[config.mk]
export PLATFORM = ihp-sg13g2
export DESIGN_NAME = key_cmd_ctrl
export DESIGN_NICKNAME = d
export VERILOG_FILES = /design/src/rtl/gol_ctrl_pkg.sv /design/src/rtl/ps2_key_parser.sv /design/src/rtl/key_cmd_ctrl.sv
export SDC_FILE = /design/constraint.sdc
export NUM_CORES = 1
export LEC_CHECK = 0
export BUFFER_PORTS_ARGS = -buffer_cell sg13g2_buf_2
export CAP_MARGIN = 20
export CORE_UTILIZATION = 50
export CTS_BUF_LIST = sg13g2_buf_4 sg13g2_buf_8 sg13g2_buf_16
export DETAILED_ROUTE_END_ITERATION = 6
export HOLD_SLACK_MARGIN = 0.03
export PLACE_DENSITY = 0.73
export SLEW_MARGIN = 20
export SYNTH_ARGS = -nofsm -noshare
export SYNTH_HDL_FRONTEND = slang
export SYNTH_SLANG_ARGS = --single-unit
[constraint.sdc]
create_clock -name clk -period 3.3 [get_ports clk]
set_clock_uncertainty 0.2 [all_clocks]
set_input_delay 0.33 -clock clk [delete_from_list [all_inputs] [get_ports clk]]
set_output_delay 0.33 -clock clk [all_outputs]
set_load 0.005 [all_outputs]
[src/rtl/gol_ctrl_pkg.sv]
// Shared definitions for the Game-of-Life keyboard controller: scan codes,
// command bit positions, parser states and the held-key encoding.
package gol_ctrl_pkg;

   // Prefix bytes
   localparam logic [7:0] SC_EXT    = 8'hE0;
   localparam logic [7:0] SC_BRK    = 8'hF0;

   // Window keys
   localparam logic [7:0] SC_UP     = 8'h1D;
   localparam logic [7:0] SC_DOWN   = 8'h1B;
   localparam logic [7:0] SC_LEFT   = 8'h1C;
   localparam logic [7:0] SC_RIGHT  = 8'h23;
   localparam logic [7:0] SC_ZIN    = 8'h55;
   localparam logic [7:0] SC_ZOUT   = 8'h4E;
   localparam logic [7:0] SC_CENTER = 8'h21;

   // Evolution keys (FASTER/SLOWER only valid after the E0 prefix)
   localparam logic [7:0] SC_STEP   = 8'h31;
   localparam logic [7:0] SC_RUN    = 8'h29;
   localparam logic [7:0] SC_CLEAR  = 8'h22;
   localparam logic [7:0] SC_RANDOM = 8'h2D;
   localparam logic [7:0] SC_FASTER = 8'h75;
   localparam logic [7:0] SC_SLOWER = 8'h72;
   localparam logic [7:0] SC_LOAD   = 8'h4B;
   localparam logic [7:0] SC_MODE   = 8'h3A;

   // Command bit indices
   localparam int WIN_UP = 0, WIN_DOWN = 1, WIN_LEFT = 2, WIN_RIGHT = 3;
   localparam int WIN_ZOOM_IN = 4, WIN_ZOOM_OUT = 5, WIN_CENTER = 6;
   localparam int ENVO_STEP = 0, ENVO_RUN = 1, ENVO_CLEAR = 2, ENVO_RANDOM = 3;
   localparam int ENVO_FASTER = 4, ENVO_SLOWER = 5, ENVO_LOAD = 6;

   typedef enum logic [1:0] {PS_IDLE, PS_EXT, PS_BRK, PS_EXT_BRK} parse_state_e;

   // Only auto-repeating keys can be held
   typedef enum logic [2:0] {
      HK_NONE, HK_UP, HK_DOWN, HK_LEFT, HK_RIGHT, HK_FASTER, HK_SLOWER
   } held_key_e;

   typedef struct packed {
      logic [6:0] win;
      logic [6:0] envo;
      logic       mode_tgl;
      held_key_e  hk;
   } key_dec_t;

   // Map a (prefix, code) pair to its command bits and held-key identity
   function automatic key_dec_t decode_key(input logic is_ext, input logic [7:0] code);
      key_dec_t d;
      d = '0;
      if (is_ext) begin
         case (code)
            SC_FASTER: begin d.envo[ENVO_FASTER] = 1'b1; d.hk = HK_FASTER; end
            SC_SLOWER: begin d.envo[ENVO_SLOWER] = 1'b1; d.hk = HK_SLOWER; end
            default: ;
         endcase
      end else begin
         case (code)
            SC_UP:     begin d.win[WIN_UP]    = 1'b1; d.hk = HK_UP;    end
            SC_DOWN:   begin d.win[WIN_DOWN]  = 1'b1; d.hk = HK_DOWN;  end
            SC_LEFT:   begin d.win[WIN_LEFT]  = 1'b1; d.hk = HK_LEFT;  end
            SC_RIGHT:  begin d.win[WIN_RIGHT] = 1'b1; d.hk = HK_RIGHT; end
            SC_ZIN:    d.win[WIN_ZOOM_IN]   = 1'b1;
            SC_ZOUT:   d.win[WIN_ZOOM_OUT]  = 1'b1;
            SC_CENTER: d.win[WIN_CENTER]    = 1'b1;
            SC_STEP:   d.envo[ENVO_STEP]    = 1'b1;
            SC_RUN:    d.envo[ENVO_RUN]     = 1'b1;
            SC_CLEAR:  d.envo[ENVO_CLEAR]   = 1'b1;
            SC_RANDOM: d.envo[ENVO_RANDOM]  = 1'b1;
            SC_LOAD:   d.envo[ENVO_LOAD]    = 1'b1;
            SC_MODE:   d.mode_tgl           = 1'b1;
            default: ;
         endcase
      end
      return d;
   endfunction

   // Command pulse {envo, win} emitted when a held key auto-repeats
   function automatic logic [13:0] repeat_cmd(input held_key_e hk);
      logic [6:0] win;
      logic [6:0] envo;
      win  = '0;
      envo = '0;
      case (hk)
         HK_UP:     win[WIN_UP]       = 1'b1;
         HK_DOWN:   win[WIN_DOWN]     = 1'b1;
         HK_LEFT:   win[WIN_LEFT]     = 1'b1;
         HK_RIGHT:  win[WIN_RIGHT]    = 1'b1;
         HK_FASTER: envo[ENVO_FASTER] = 1'b1;
         HK_SLOWER: envo[ENVO_SLOWER] = 1'b1;
         default: ;
      endcase
      return {envo, win};
   endfunction

endpackage

[src/rtl/ps2_key_parser.sv]
// Turns the byte-valid level from the PS/2 receiver into single strobes and
// assembles E0/F0 prefixed sequences into one decoded key event per key.
module ps2_key_parser
   import gol_ctrl_pkg::*;
(
   input  logic       clk,
   input  logic       rst,
   input  logic [7:0] ps2_byte,
   input  logic       ps2_state,
   output logic       key_valid,
   output logic       key_break,
   output logic       key_ext,
   output logic [7:0] key_code
);

   logic         state_q;
   logic         state_qq;
   logic         strobe;
   logic [7:0]   byte_q;
   parse_state_e state;
   parse_state_e state_nxt;
   logic         valid_nxt;
   logic         break_nxt;
   logic         ext_nxt;

   // Register the byte-valid level and capture the byte alongside it
   // NOTE: sequential state uses <= so every flop samples pre-edge values.
   always_ff @(posedge clk or posedge rst) begin
      if (rst) begin
         state_q  <= 1'b0;
         state_qq <= 1'b0;
         byte_q   <= '0;
      end else begin
         state_q  <= ps2_state;
         state_qq <= state_q;
         if (ps2_state) byte_q <= ps2_byte;
      end
   end

   // One strobe per rising edge of the byte-valid level
   assign strobe = state_q & ~state_qq;

   // Prefix tracking and event decode
   always_comb begin
      // NOTE: every output of this block gets a default first so no latch is inferred.
      state_nxt = state;
      valid_nxt = 1'b0;
      break_nxt = 1'b0;
      ext_nxt   = 1'b0;
      if (strobe) begin
         state_nxt = PS_IDLE;
         case (state)
            PS_IDLE: begin
               if (byte_q == SC_EXT)      state_nxt = PS_EXT;
               else if (byte_q == SC_BRK) state_nxt = PS_BRK;
               else                       valid_nxt = 1'b1;
            end
            PS_EXT: begin
               if (byte_q == SC_BRK) begin
                  state_nxt = PS_EXT_BRK;
               end else begin
                  valid_nxt = 1'b1;
                  ext_nxt   = 1'b1;
               end
            end
            PS_BRK: begin
               valid_nxt = 1'b1;
               break_nxt = 1'b1;
            end
            default: begin
               valid_nxt = 1'b1;
               break_nxt = 1'b1;
               ext_nxt   = 1'b1;
            end
         endcase
      end
   end

   // Parser state and registered event outputs
   always_ff @(posedge clk or posedge rst) begin
      if (rst) begin
         state     <= PS_IDLE;
         key_valid <= 1'b0;
         key_break <= 1'b0;
         key_ext   <= 1'b0;
         key_code  <= '0;
      end else begin
         state     <= state_nxt;
         key_valid <= valid_nxt;
         key_break <= break_nxt;
         key_ext   <= ext_nxt;
         if (valid_nxt) key_code <= byte_q;
      end
   end

endmodule

[src/rtl/key_cmd_ctrl.sv]
// Keyboard command controller: maps decoded key events to one-cycle window
// and evolution command pulses, auto-repeats held navigation/speed keys,
// tracks the saturating zoom width and the edit/run mode flag.
module key_cmd_ctrl
   import gol_ctrl_pkg::*;
#(
   parameter int VW_W          = 8,
   parameter int VW_MIN        = 8,
   parameter int VW_MAX        = 128,
   parameter int VW_STEP       = 8,
   parameter int VW_RESET      = 32,
   parameter int REPEAT_DELAY  = 12_500_000,
   parameter int REPEAT_PERIOD = 2_500_000
) (
   input  logic            clk,
   input  logic            rst,
   input  logic [7:0]      ps2_byte,
   input  logic            ps2_state,
   output logic [6:0]      win_ctrl_cmd,
   output logic [6:0]      envo_ctrl_cmd,
   output logic [VW_W-1:0] view_width,
   output logic            mode
);

   localparam int CNT_MAX = (REPEAT_DELAY > REPEAT_PERIOD) ? REPEAT_DELAY : REPEAT_PERIOD;
   localparam int CNT_W   = $clog2(CNT_MAX + 1);

   typedef logic [VW_W-1:0]  vw_t;
   typedef logic [VW_W:0]    vw_x_t;
   typedef logic [CNT_W-1:0] cnt_t;

   logic       key_valid;
   logic       key_break;
   logic       key_ext;
   logic [7:0] key_code;

   key_dec_t   dec;
   logic       make_hit;
   logic [6:0] win_nxt;
   logic [6:0] envo_nxt;
   logic       mode_nxt;
   vw_t        vw_nxt;
   vw_x_t      vw_sum;
   vw_x_t      vw_dif;
   held_key_e  held_key;
   held_key_e  held_nxt;
   cnt_t       rpt_cnt;
   cnt_t       cnt_nxt;

   ps2_key_parser u_parser (
      .clk       (clk),
      .rst       (rst),
      .ps2_byte  (ps2_byte),
      .ps2_state (ps2_state),
      .key_valid (key_valid),
      .key_break (key_break),
      .key_ext   (key_ext),
      .key_code  (key_code)
   );

   // Zoom arithmetic one bit wider than view_width so neither side can wrap
   assign vw_sum = {1'b0, view_width} + vw_x_t'(VW_STEP);
   assign vw_dif = {1'b0, view_width} - vw_x_t'(VW_STEP);

   // Command selection: auto-repeat first, then byte-derived events override it
   always_comb begin
      dec      = decode_key(key_ext, key_code);
      win_nxt  = '0;
      envo_nxt = '0;
      mode_nxt = mode;
      held_nxt = held_key;
      cnt_nxt  = rpt_cnt;
      vw_nxt   = view_width;

      // Typematic re-sends of the held key carry no new information
      make_hit = key_valid && !key_break
                 && ((dec.win != '0) || (dec.envo != '0) || dec.mode_tgl)
                 && !((dec.hk != HK_NONE) && (dec.hk == held_key));

      if (held_key != HK_NONE) begin
         if (rpt_cnt == cnt_t'(1)) begin
            {envo_nxt, win_nxt} = repeat_cmd(held_key);
            cnt_nxt             = cnt_t'(REPEAT_PERIOD);
         end else begin
            cnt_nxt = rpt_cnt - cnt_t'(1);
         end
      end

      if (key_valid && key_break && (dec.hk != HK_NONE) && (dec.hk == held_key)) begin
         held_nxt = HK_NONE;
         cnt_nxt  = '0;
         win_nxt  = '0;
         envo_nxt = '0;
      end

      if (make_hit) begin
         win_nxt  = dec.win;
         envo_nxt = dec.envo;
         mode_nxt = mode ^ dec.mode_tgl;
         if (dec.hk != HK_NONE) begin
            held_nxt = dec.hk;
            cnt_nxt  = cnt_t'(REPEAT_DELAY);
         end
      end

      if (win_nxt[WIN_ZOOM_IN]) begin
         vw_nxt = (vw_sum > vw_x_t'(VW_MAX)) ? vw_t'(VW_MAX) : vw_sum[VW_W-1:0];
      end else if (win_nxt[WIN_ZOOM_OUT]) begin
         vw_nxt = (vw_dif[VW_W] || (vw_dif < vw_x_t'(VW_MIN))) ? vw_t'(VW_MIN)
                                                               : vw_dif[VW_W-1:0];
      end else if (win_nxt[WIN_CENTER]) begin
         vw_nxt = vw_t'(VW_RESET);
      end
   end

   // Registered command pulses, view state and repeat tracking
   always_ff @(posedge clk or posedge rst) begin
      if (rst) begin
         win_ctrl_cmd  <= '0;
         envo_ctrl_cmd <= '0;
         view_width    <= vw_t'(VW_RESET);
         mode          <= 1'b0;
         held_key      <= HK_NONE;
         rpt_cnt       <= '0;
      end else begin
         win_ctrl_cmd  <= win_nxt;
         envo_ctrl_cmd <= envo_nxt;
         view_width    <= vw_nxt;
         mode          <= mode_nxt;
         held_key      <= held_nxt;
         rpt_cnt       <= cnt_nxt;
      end
   end

endmodule

==> impl_metrics.tcl, run 1 <==
set metrics [dict create \
    place_hpwl_um 7790 \
    drt-metal2-wl_um 5430 \
    tap_cells 0 \
    cts_setup_buffers 0 \
    fin_crit_sh 0.727 \
    fmax_ghz 0.417 \
    cp_num_cells 10 \
    cts_htree_levels 4 \
    pin_count 34 \
    syn_avg_cell_area_um2 17.3 \
    max_stage_delay_ps 310 \
    ctsLongestPathBuffers 2 \
    hold_violations 0 \
    worst_path_max_delay_cell "o21ai_1" \
    seqCellArea_um2 3430 \
    hold_path_class "flop to flop" \
    crit_required_ps 3420 \
    crit_path_end_kind "flop" \
    r2r_end "rpt_cnt[3]" \
    path_cells "buf_1 -> nor2b_2 -> nand4_1 -> a21oi_2 -> o21ai_1 -> and2_1 -> o21ai_1 -> nand2b_2 -> buf_1 -> a21oi_1" \
    synth-main-ff-cell "dfrbpq_1" \
    viasPerCell 6.28 \
    clock_sinks 70 \
    clock_latency_ps 460 \
    synthTopCellsByArea "dfrbpq_1 (51%), o21ai_1 (5.8%), mux2_1 (5.4%)" \
    port_buffers 30 \
    syn-instance-count 387 \
    metal3_length_um 4670 \
    n_fill_cell 660 \
    critPathBufInv 2 \
    post-synth-top-count-cell "dfrbpq_1" \
    critPathKind "flop to flop" \
    n_antenna_cell 0 \
    worst_pin_slew_ps 435 \
    die_height_um 151 \
    ir_worst_vdd_uv 3360 \
    drt_iter0_markers 179 \
    power_density_nw_per_um2 368 \
    die_area_um2 22700 \
    drc 0 \
    multiInputGateArea_um2 2990 \
    drv_cap 0 \
    synth_cell_type_count 34 \
    yosysTopAreaCellShare 0.513 \
    place_congestion 0.497 \
    layout.nets 467 \
    cts_tree "done" \
    syn_area_um2 6690 \
    grtUsageTotal 0.0682 \
    antenna_found_initial 0 \
    crit_start "u_parser.key_code[3]" \
    maxSlewHeadroom 0.827 \
    syn_to_final_growth_pct 18.6 \
    timing.rr.start "u_parser.key_code[3]" \
    arrival_ps 2520 \
    fanout_violations 1 \
    drtPass1Iterations 4 \
    p_leak_nw 378 \
    wirelength_um 10400 \
    num_vias 2915 \
    highest_layer "Metal4" \
    rr_worst_depth 10 \
    finalSetupViolCount 0 \
    die_x_um 151 \
    ys_seq_elements 70 \
    ant_nets 0 \
    drive_gt1_frac 0.138 \
    path_delay_family "simple AND/OR/NAND/NOR gates" \
    root_buffer "buf_4" \
    yosysWarningCount 1 \
    drv_slew 0 \
    worst-path-max-fanout 8 \
    outcome "finished with violations" \
    yosysTopAreaCell "dfrbpq_1" \
    wl_metal4_um 245 \
    path_clk_slew_ps 30 \
    synth_commonest_cells "dfrbpq_1 (70), o21ai_1 (43), nor2_1 (29)" \
    reg2reg_slack_ps 900 \
    synth_seq_area_share 0.513 \
    cts_resized 0 \
    power_w 0.00292 \
    grt_pass1_vias 3024 \
    grt_max_degree 17 \
    tns_ps 0 \
    wl_per_cell_um 22.3 \
    grt_first_pass_wirelength_um 17700 \
    rows 30 \
    cts_made_buffers 17 \
    start_kind "flop" \
    min_period_ps 2400 \
    grt-ovfl-total 0 \
    violations "fanout limit" \
    initial_core_util 0.512 \
    endpoint "rpt_cnt[3]" \
    grt_setup_unrepaired "no" \
    coreArea_um2 13100 \
]
## repair_timing
item,CTS,global route
endpoints found under the setup margin,0,0
hold buffers,11,0
hold endpoints to repair,12,0
## registers in the layout (all words and copies together), names as in the netlist, 2 cells and up
signal and count:
rpt_cnt 24, u_parser.byte_q 8, u_parser.key_code 8, envo_ctrl_cmd 7, win_ctrl_cmd 7, view_width 5, held_key 3, u_parser.state 2
## area by class of cell
class / instances / share of cell area
flip-flops and latches: 70 / 0.432
repair buffers: 64 / 0.0780
tie cells: 3 / 0.00275
multi-input cells: 287 / 0.378
inverters: 13 / 0.00892
clock buffers: 17 / 0.0934
clock inverters: 10 / 0.00686
## worst reg2reg max path, stage delays in order (launching register included)
cell	delay [ps]
dfrbpq_1	210
buf_1	140
nor2b_2	170
nand4_1	280
a21oi_2	160
o21ai_1	110
and2_1	120
o21ai_1	310
nand2b_2	230
buf_1	240
a21oi_1	110
## layer usage
metal,GRT usage,vias up
Metal1,-,1535
Metal2,0.171,1324
Metal3,0.108,56
Metal4,0.000815,0
Metal5,0,-
## cell families (layout without fill, tap and decap cells)
logic type	count (synthesis)	in the layout	share of synthesized area
buffers and inverters	29	104	0.0383
flip-flops	70	70	0.513
multiplexers	20	20	0.0543
AO/OA/AOI/OAI	67	67	0.0982
other	1	3	0.00109
XOR/XNOR	19	19	0.0412
AND/OR/NAND/NOR	181	181	0.254
## stage by stage
step	std cells	setup slack, ps	area [µm²]	utilization	hold WS, ps
finish	464	901	7930	0.607	86.3
detailed placement	426	955	6950	0.532	-1.82
CTS	464	931	7930	0.607	88.1
global route	464	651	7930	0.607	103
global placement	426	1080	6950	0.532	-3.39
floorplan	389	1340	6700	-	-6.68
## how the worst min path moves through the flow
stage,start,end,depth (start not counted)
after floorplan,u_parser.state_q,u_parser.state_qq,0
after global placement,u_parser.state_q,u_parser.state_qq,0
after detailed placement,u_parser.state_q,u_parser.state_qq,0
after CTS,mode,mode,1
after global routing,mode,mode,1
final,mode,mode,1
## layout by cell type, fill, tap and decap left out
master,synthesis,final
nand3b_1,3,3
a21o_1,3,3
and2_1,9,9
or4_1,5,5
nor4_1,19,19
tielo,1,3
or3_1,5,5
a221oi_1,1,1
mux2_1,20,20
nand4_1,6,6
nand2b_1,27,27
xor2_1,7,7
nand3_1,1,1
dfrbpq_1,70,70
or2_1,8,8
dlygate4sd3_1,0,11
nor2_2,7,7
buf_1,6,23
nand2b_2,1,1
nor4_2,2,2
buf_2,4,30
nor2b_2,2,2
buf_16,0,16
and3_1,2,2
nor2b_1,12,12
nor3_1,15,15
o21ai_1,43,43
nor2_1,29,29
buf_4,4,1
a22oi_1,3,3
a21oi_1,12,12
inv_1,13,23
xnor2_1,12,12
a21oi_2,5,5
nand2_1,28,28
## report_power, final
group	total, W	internal [W]	switching, W
Clock	0.00104	0.000749	0.000291
Combinational	0.000403	0.000199	0.000203
Sequential	0.00148	0.00138	0.0000949
Total	0.00292	0.00233	0.000589
Power figures use the tool's default switching activity.
==> run 2: changes to the inputs <==
--- a/config.mk
+++ b/config.mk
@@ -5,13 +5,14 @@
 export SDC_FILE = /design/constraint.sdc
 export NUM_CORES = 1
 export LEC_CHECK = 0
+export ABC_AREA = 1
 export BUFFER_PORTS_ARGS = -buffer_cell sg13g2_buf_2
 export CAP_MARGIN = 20
 export CORE_UTILIZATION = 50
 export CTS_BUF_LIST = sg13g2_buf_4 sg13g2_buf_8 sg13g2_buf_16
 export DETAILED_ROUTE_END_ITERATION = 6
 export HOLD_SLACK_MARGIN = 0.03
-export PLACE_DENSITY = 0.73
+export PLACE_DENSITY = 0.75
 export SLEW_MARGIN = 20
 export SYNTH_ARGS = -nofsm -noshare
 export SYNTH_HDL_FRONTEND = slang
==> constraint.sdc (replaced) <==
create_clock -name clk -period 1.95 [get_ports clk]
set_clock_uncertainty 0.2 [all_clocks]
set_input_delay 0.195 -clock clk [delete_from_list [all_inputs] [get_ports clk]]
set_output_delay 0.195 -clock clk [all_outputs]
set_load 0.005 [all_outputs]
==> run 2 against run 1 <==
The run still ends with fanout limit unresolved; clock power is 69% higher; via count increased by 18%; non-clock buffer count rose by 44; routed wire length grew 16%; fmax increased by 32%; sequential power grew 59%; register-to-register slack got worse by 770 ps; die area up 2.5%; cell count increased by 31%.
==> impl_metrics.tcl, run 2 <==
set metrics [dict create \
    crit_path_end_kind "flop" \
    reg_top3 "rpt_cnt x24, u_parser.byte_q x8, u_parser.key_code x8" \
    crit_start "u_parser.key_code[5]" \
    final_common_cell "nand2_1" \
    seqCellArea_um2 3430 \
    syn-instance-count 481 \
    num_vias 3439 \
    place_congestion 0.488 \
    place_hpwl_um 8780 \
    ys_seq_elements 70 \
    wl_per_cell_um 19.9 \
    grt-ovfl-total 0 \
    post-synth-top-count-cell "nand2_1" \
    port_buffers 30 \
    ant_nets 0 \
    ir_worst_vdd_uv 8020 \
    synth_commonest_cells "nand2_1 (89), dfrbpq_1 (70), inv_1 (69)" \
    final_cell_mix "nand2_1 (89), inv_1 (79), dfrbpq_1 (69)" \
    worst-path-max-fanout 6 \
    grt_use_metal3 0.113 \
    busiest_layer "Metal2" \
    power_density_nw_per_um2 555 \
    synthTopCellsByArea "dfrbpq_1 (50%), nand2_1 (9.4%), nor2_1 (6.3%)" \
    use_metal2 0.188 \
    tap_cells 0 \
    outcome "finished with violations" \
    viasPerCell 5.67 \
    layout.nets 609 \
    die_x_um 152 \
    rr_worst_depth 15 \
    drt_iter0_markers 264 \
    grt_pass1_vias 3422 \
    die_area_um2 23300 \
    initial_core_util 0.520 \
    cts_made_buffers 17 \
    critPathKind "flop to flop" \
    syn_avg_cell_area_um2 14.3 \
    worst_pin_slew_ps 328 \
    fmax_ghz 0.550 \
    place_area_um2 7350 \
    yosysTopAreaCellShare 0.497 \
    yosysTopAreaCell "dfrbpq_1" \
    drtPass1Iterations 4 \
    tns_ps 0 \
    wirelength_um 12000 \
    min_period_ps 1820 \
    drc 0 \
    largest_reg_flops 24 \
    arrival_ps 1940 \
    timing.rr.start "u_parser.key_code[5]" \
    p_leak_nw 350 \
    rows 30 \
    fin_crit_sh 0.933 \
    start_kind "flop" \
    largest-register "rpt_cnt" \
    endpoint "held_key[0]" \
    cts_htree_levels 4 \
    clock_sinks 70 \
    drv_slew 0 \
    grt_max_degree 17 \
    path_clk_slew_ps 40 \
    die_height_um 152 \
    violations "fanout limit" \
    syn_to_final_growth_pct 25.8 \
    reg2reg_slack_ps 130 \
    root_buffer "buf_4" \
    synth_seq_area_share 0.497 \
    drive_gt1_frac 0.182 \
    grtUsageTotal 0.0730 \
    multiInputGateArea_um2 2900 \
    coreArea_um2 13300 \
    n_fill_cell 657 \
    synth_cell_type_count 32 \
    finalSetupViolCount 0 \
    min_path_cells 1 \
    fin_area_um2 8680 \
    maxSlewHeadroom 0.869 \
    ctsLongestPathBuffers 2 \
    yosysWarningCount 1 \
    crit_required_ps 2070 \
    drv_cap 0 \
    hold_path_class "flop to flop" \
    n_antenna_cell 0 \
    synth-main-ff-cell "dfrbpq_1" \
    pin_count 34 \
    fanout_violations 1 \
    syn_area_um2 6900 \
    use_metal4 0 \
    r2r_end "held_key[0]" \
    cts_tree "done" \
    grt_first_pass_wirelength_um 19900 \
    antenna_found_initial 0 \
    hold_violations 0 \
    worst_hold_slack_ps 79.1 \
    clock_latency_ps 460 \
]
[run 2: changes by cell type after synthesis, moves of 9 or more]
| cell | delta |
|---|---|
| nand2_1 | +61 |
| inv_1 | +56 |
| nor2_1 | +31 |
| nand3_1 | +23 |
| mux2_1 | -20 |
| nand2b_1 | -18 |
| nor4_1 | -15 |
| o21ai_1 | -10 |
| nand2_2 | +9 |
[run 2: logic make-up after synthesis]
| family | after synthesis | share of synthesized area |
|---|---|---|
| simple gates | 256 | 0.316 |
| xor+xnor | 6 | 0.0126 |
| other cells | 1 | 0.00105 |
| buf+inv | 88 | 0.0844 |
| compound gates | 60 | 0.0888 |
| flops | 70 | 0.497 |
[run 2: worst min path at each step]
| stage | startpoint | to | slack (ps) |
|---|---|---|---|
| final | mode | mode | 80 |
| after floorplan | u_parser.state_q | u_parser.state_qq | -9 |
| after detailed placement | u_parser.state_q | u_parser.state_qq | 2 |
| after global placement | u_parser.state_q | u_parser.state_qq | -2 |
| after global routing | ps2_byte[4] | u_parser.byte_q[4] | 70 |
| after CTS | ps2_byte[4] | u_parser.byte_q[4] | 70 |
[run 2: layout make-up]
type / instances / area share
inverters: 76 / 0.0495
clock buffers: 17 / 0.0852
clock inverters: 10 / 0.00627
repair buffers: 108 / 0.127
flip-flops and latches: 70 / 0.395
multi-input cells: 322 / 0.335
tie cells: 3 / 0.00251
[run 2: layer usage]
layer,up-vias,wire [µm]
Metal1,1827,-
Metal2,1535,6530
Metal3,75,5230
Metal4,2,286
Metal5,-,2
[run 2: metrics by stage]
step                 util  cells  setup WS, ps  power, W
CTS                 0.640    589          10.4   0.00481
global route        0.654    606         -36.7   0.00502
finish              0.654    606           132   0.00482
floorplan               -    483           126   0.00285
global placement    0.553    540          88.2   0.00298
detailed placement  0.553    540         -16.1   0.00300
[run 2: where the power goes]
part	internal [W]	total, W	switching, W
logic	0.000304	0.000710	0.000406
registers	0.00224	0.00235	0.000112
clock network	0.00127	0.00176	0.000495
[run 2: what timing repair did]
| item | 4_1_cts | 5_1_grt |
|---|---|---|
| endpoints found under the setup margin | 7 | 37 |
| hold buffers | 21 | 0 |
| hold endpoints to repair | 13 | 0 |
| pin swaps | 1 | 14 |
| gates resized for setup | 0 | 12 |
| setup buffers | 1 | 17 |
[run 2: critical path, stage by stage, from the launching register on]
cell      delay, ps
dfrbpq_1        220
inv_1            60
nand2_2          60
nor2_2          110
nor2b_2         160
nor2_1           70
nand2_2          40
nand2_2          50
a21oi_2          60
nand3_1         170
nand2_2          80
nor2_2           50
inv_2            70
nand2_2         100
buf_4           100
o21ai_1          80
==> run 3: changes to the inputs <==
--- a/config.mk
+++ b/config.mk
@@ -12,7 +12,7 @@
 export CTS_BUF_LIST = sg13g2_buf_4 sg13g2_buf_8 sg13g2_buf_16
 export DETAILED_ROUTE_END_ITERATION = 6
 export HOLD_SLACK_MARGIN = 0.03
-export PLACE_DENSITY = 0.75
+export PLACE_DENSITY = 0.72
 export SLEW_MARGIN = 20
 export SYNTH_ARGS = -nofsm -noshare
 export SYNTH_HDL_FRONTEND = slang
==> constraint.sdc (replaced) <==
create_clock -name clk -period 2.2 [get_ports clk]
set_clock_uncertainty 0.2 [all_clocks]
set_input_delay 0.22 -clock clk [delete_from_list [all_inputs] [get_ports clk]]
set_output_delay 0.22 -clock clk [all_outputs]
set_load 0.005 [all_outputs]
==> run 3 against run 2 <==
The flow still finishes with violations (fanout limit); cell count down 4.1%; count of clock-buffer cells in the layout is the same; register-to-register slack improved by 70 ps; worst setup slack improved by 69 ps; clock power down 11%.
==> impl_metrics.tcl, run 3 (same netlist as run 2, synthesis figures left out) <==
set metrics [dict create \
    outcome "finished with violations" \
    violations "fanout limit" \
    reg_top3 "rpt_cnt x24, u_parser.byte_q x8, u_parser.key_code x8" \
    arrival_ps 2130 \
    start_kind "flop" \
    worst_path_max_delay_cell "dfrbpq_1" \
    die_height_um 152 \
    cts_tree "done" \
    busiest_layer "Metal2" \
    layout.nets 584 \
    fmax_ghz 0.500 \
    use_metal4 0 \
    pin_count 34 \
    critPathBufInv 5 \
    max_stage_delay_ps 210 \
    drt_iter0_markers 267 \
    ctsLongestPathBuffers 2 \
    fin_ws_ps 201 \
    n_fill_cell 692 \
    worst_pin_slew_ps 337 \
    fanout_violations 1 \
    drtPass1Iterations 4 \
    die_area_um2 23300 \
    worst-path-max-fanout 8 \
    tns_ps 0 \
    post-place-ws_ps 151 \
    use_metal2 0.178 \
    place_congestion 0.500 \
    syn_to_final_growth_pct 22.5 \
    final_cells 581 \
    root_buffer "buf_4" \
    path_cells "buf_1 -> nand3_1 -> nor2_1 -> nand2_1 -> inv_1 -> nor2_1 -> inv_1 -> nor2_1 -> nor2_2 -> nand3_1 -> nor3_2 -> buf_1 -> buf_2 -> a21oi_1 -> nand2b_1" \
    crit_required_ps 2330 \
    p_leak_nw 356 \
    tap_cells 0 \
    drc 0 \
    num_vias 3292 \
    finalSetupViolCount 0 \
    ant_nets 0 \
    cts_htree_levels 4 \
    hold_violations 0 \
    grtUsageTotal 0.0705 \
    antenna_found_initial 0 \
    largest_reg_flops 24 \
    coreArea_um2 13300 \
    clock_sinks 70 \
    cts_made_buffers 17 \
    final_cell_mix "nand2_1 (89), inv_1 (79), dfrbpq_1 (70)" \
    grt-ovfl-total 0 \
    path_clk_slew_ps 30 \
    rows 30 \
    clock_latency_ps 460 \
    grt_first_pass_wirelength_um 19400 \
    grt_pass1_vias 3352 \
    viasPerCell 5.67 \
    crit_top_cell "nor2_1" \
    crit_path_end_kind "flop" \
    place_hpwl_um 8460 \
    grt_setup_unrepaired "no" \
    initial_core_util 0.520 \
    drv_cap 0 \
    hold_path_class "flop to flop" \
    ir_worst_vdd_uv 8100 \
    wirelength_um 11400 \
    drv_slew 0 \
    reg2reg_slack_ps 200 \
    numPlacedInstances 526 \
    final_common_cell "nand2_1" \
    n_antenna_cell 0 \
    min_period_ps 2000 \
    maxSlewHeadroom 0.866 \
    die_x_um 152 \
    fin_crit_sh 0.909 \
    path_delay_family "simple AND/OR/NAND/NOR gates" \
    power_density_nw_per_um2 502 \
    largest-register "rpt_cnt" \
    port_buffers 30 \
    grt_max_degree 17 \
    grt_use_metal3 0.112 \
    wl_per_cell_um 19.7 \
    drive_gt1_frac 0.167 \
    critPathKind "flop to flop" \
]
==> run 3: metal layers <==
layer | vias up | wire length [µm]
Metal4 | 2 | 316
Metal1 | 1768 | -
Metal2 | 1458 | 5930
Metal5 | - | 4
Metal3 | 64 | 5170
==> run 3: worst paths after layout <==
check                                      from          end  depth (start not counted)
max                        u_parser.key_code[4]  rpt_cnt[17]                         15
min                                        mode         mode                          1
max reg2reg                u_parser.key_code[4]  rpt_cnt[17]                         15
min reg2reg                                mode         mode                          1
max in group asynchronous                   rst         mode                          6
min in group asynchronous                   rst  held_key[0]                          4
==> run 3: power by group <==
group,switching [W],internal [W]
Clock,0.000443,0.00113
Combinational,0.000351,0.000250
Sequential,0.0000941,0.00198
==> run 3: repair_timing <==
action,in CTS,in global routing
hold endpoints to repair,19,0
gates resized for setup,0,2
hold buffers,24,0
setup endpoints to repair,0,18
setup buffers,0,4
==> run 3: final cells by class <==
cell class	count	area, µm²	share of cell area
Sequential cell	70	3430	0.406
Clock inverter	10	54.4	0.00644
Inverter	76	430	0.0509
Multi-Input combinational cell	322	2880	0.341
Tie cell	3	21.8	0.00258
Timing Repair Buffer	83	894	0.106
Clock buffer	17	740	0.0876
==> run 3: stage by stage <==
stage                     instance area (µm²)  hold WS (ps)  total power, W  utilization
after floorplan                          6920         -8.93         0.00252            -
after global placement                   7230         -5.25         0.00264        0.545
after detailed placement                 7230          6.91         0.00265        0.545
after CTS                                8420          82.8         0.00426        0.634
after global routing                     8450          91.7         0.00443        0.636
final                                    8450          76.3         0.00424        0.636
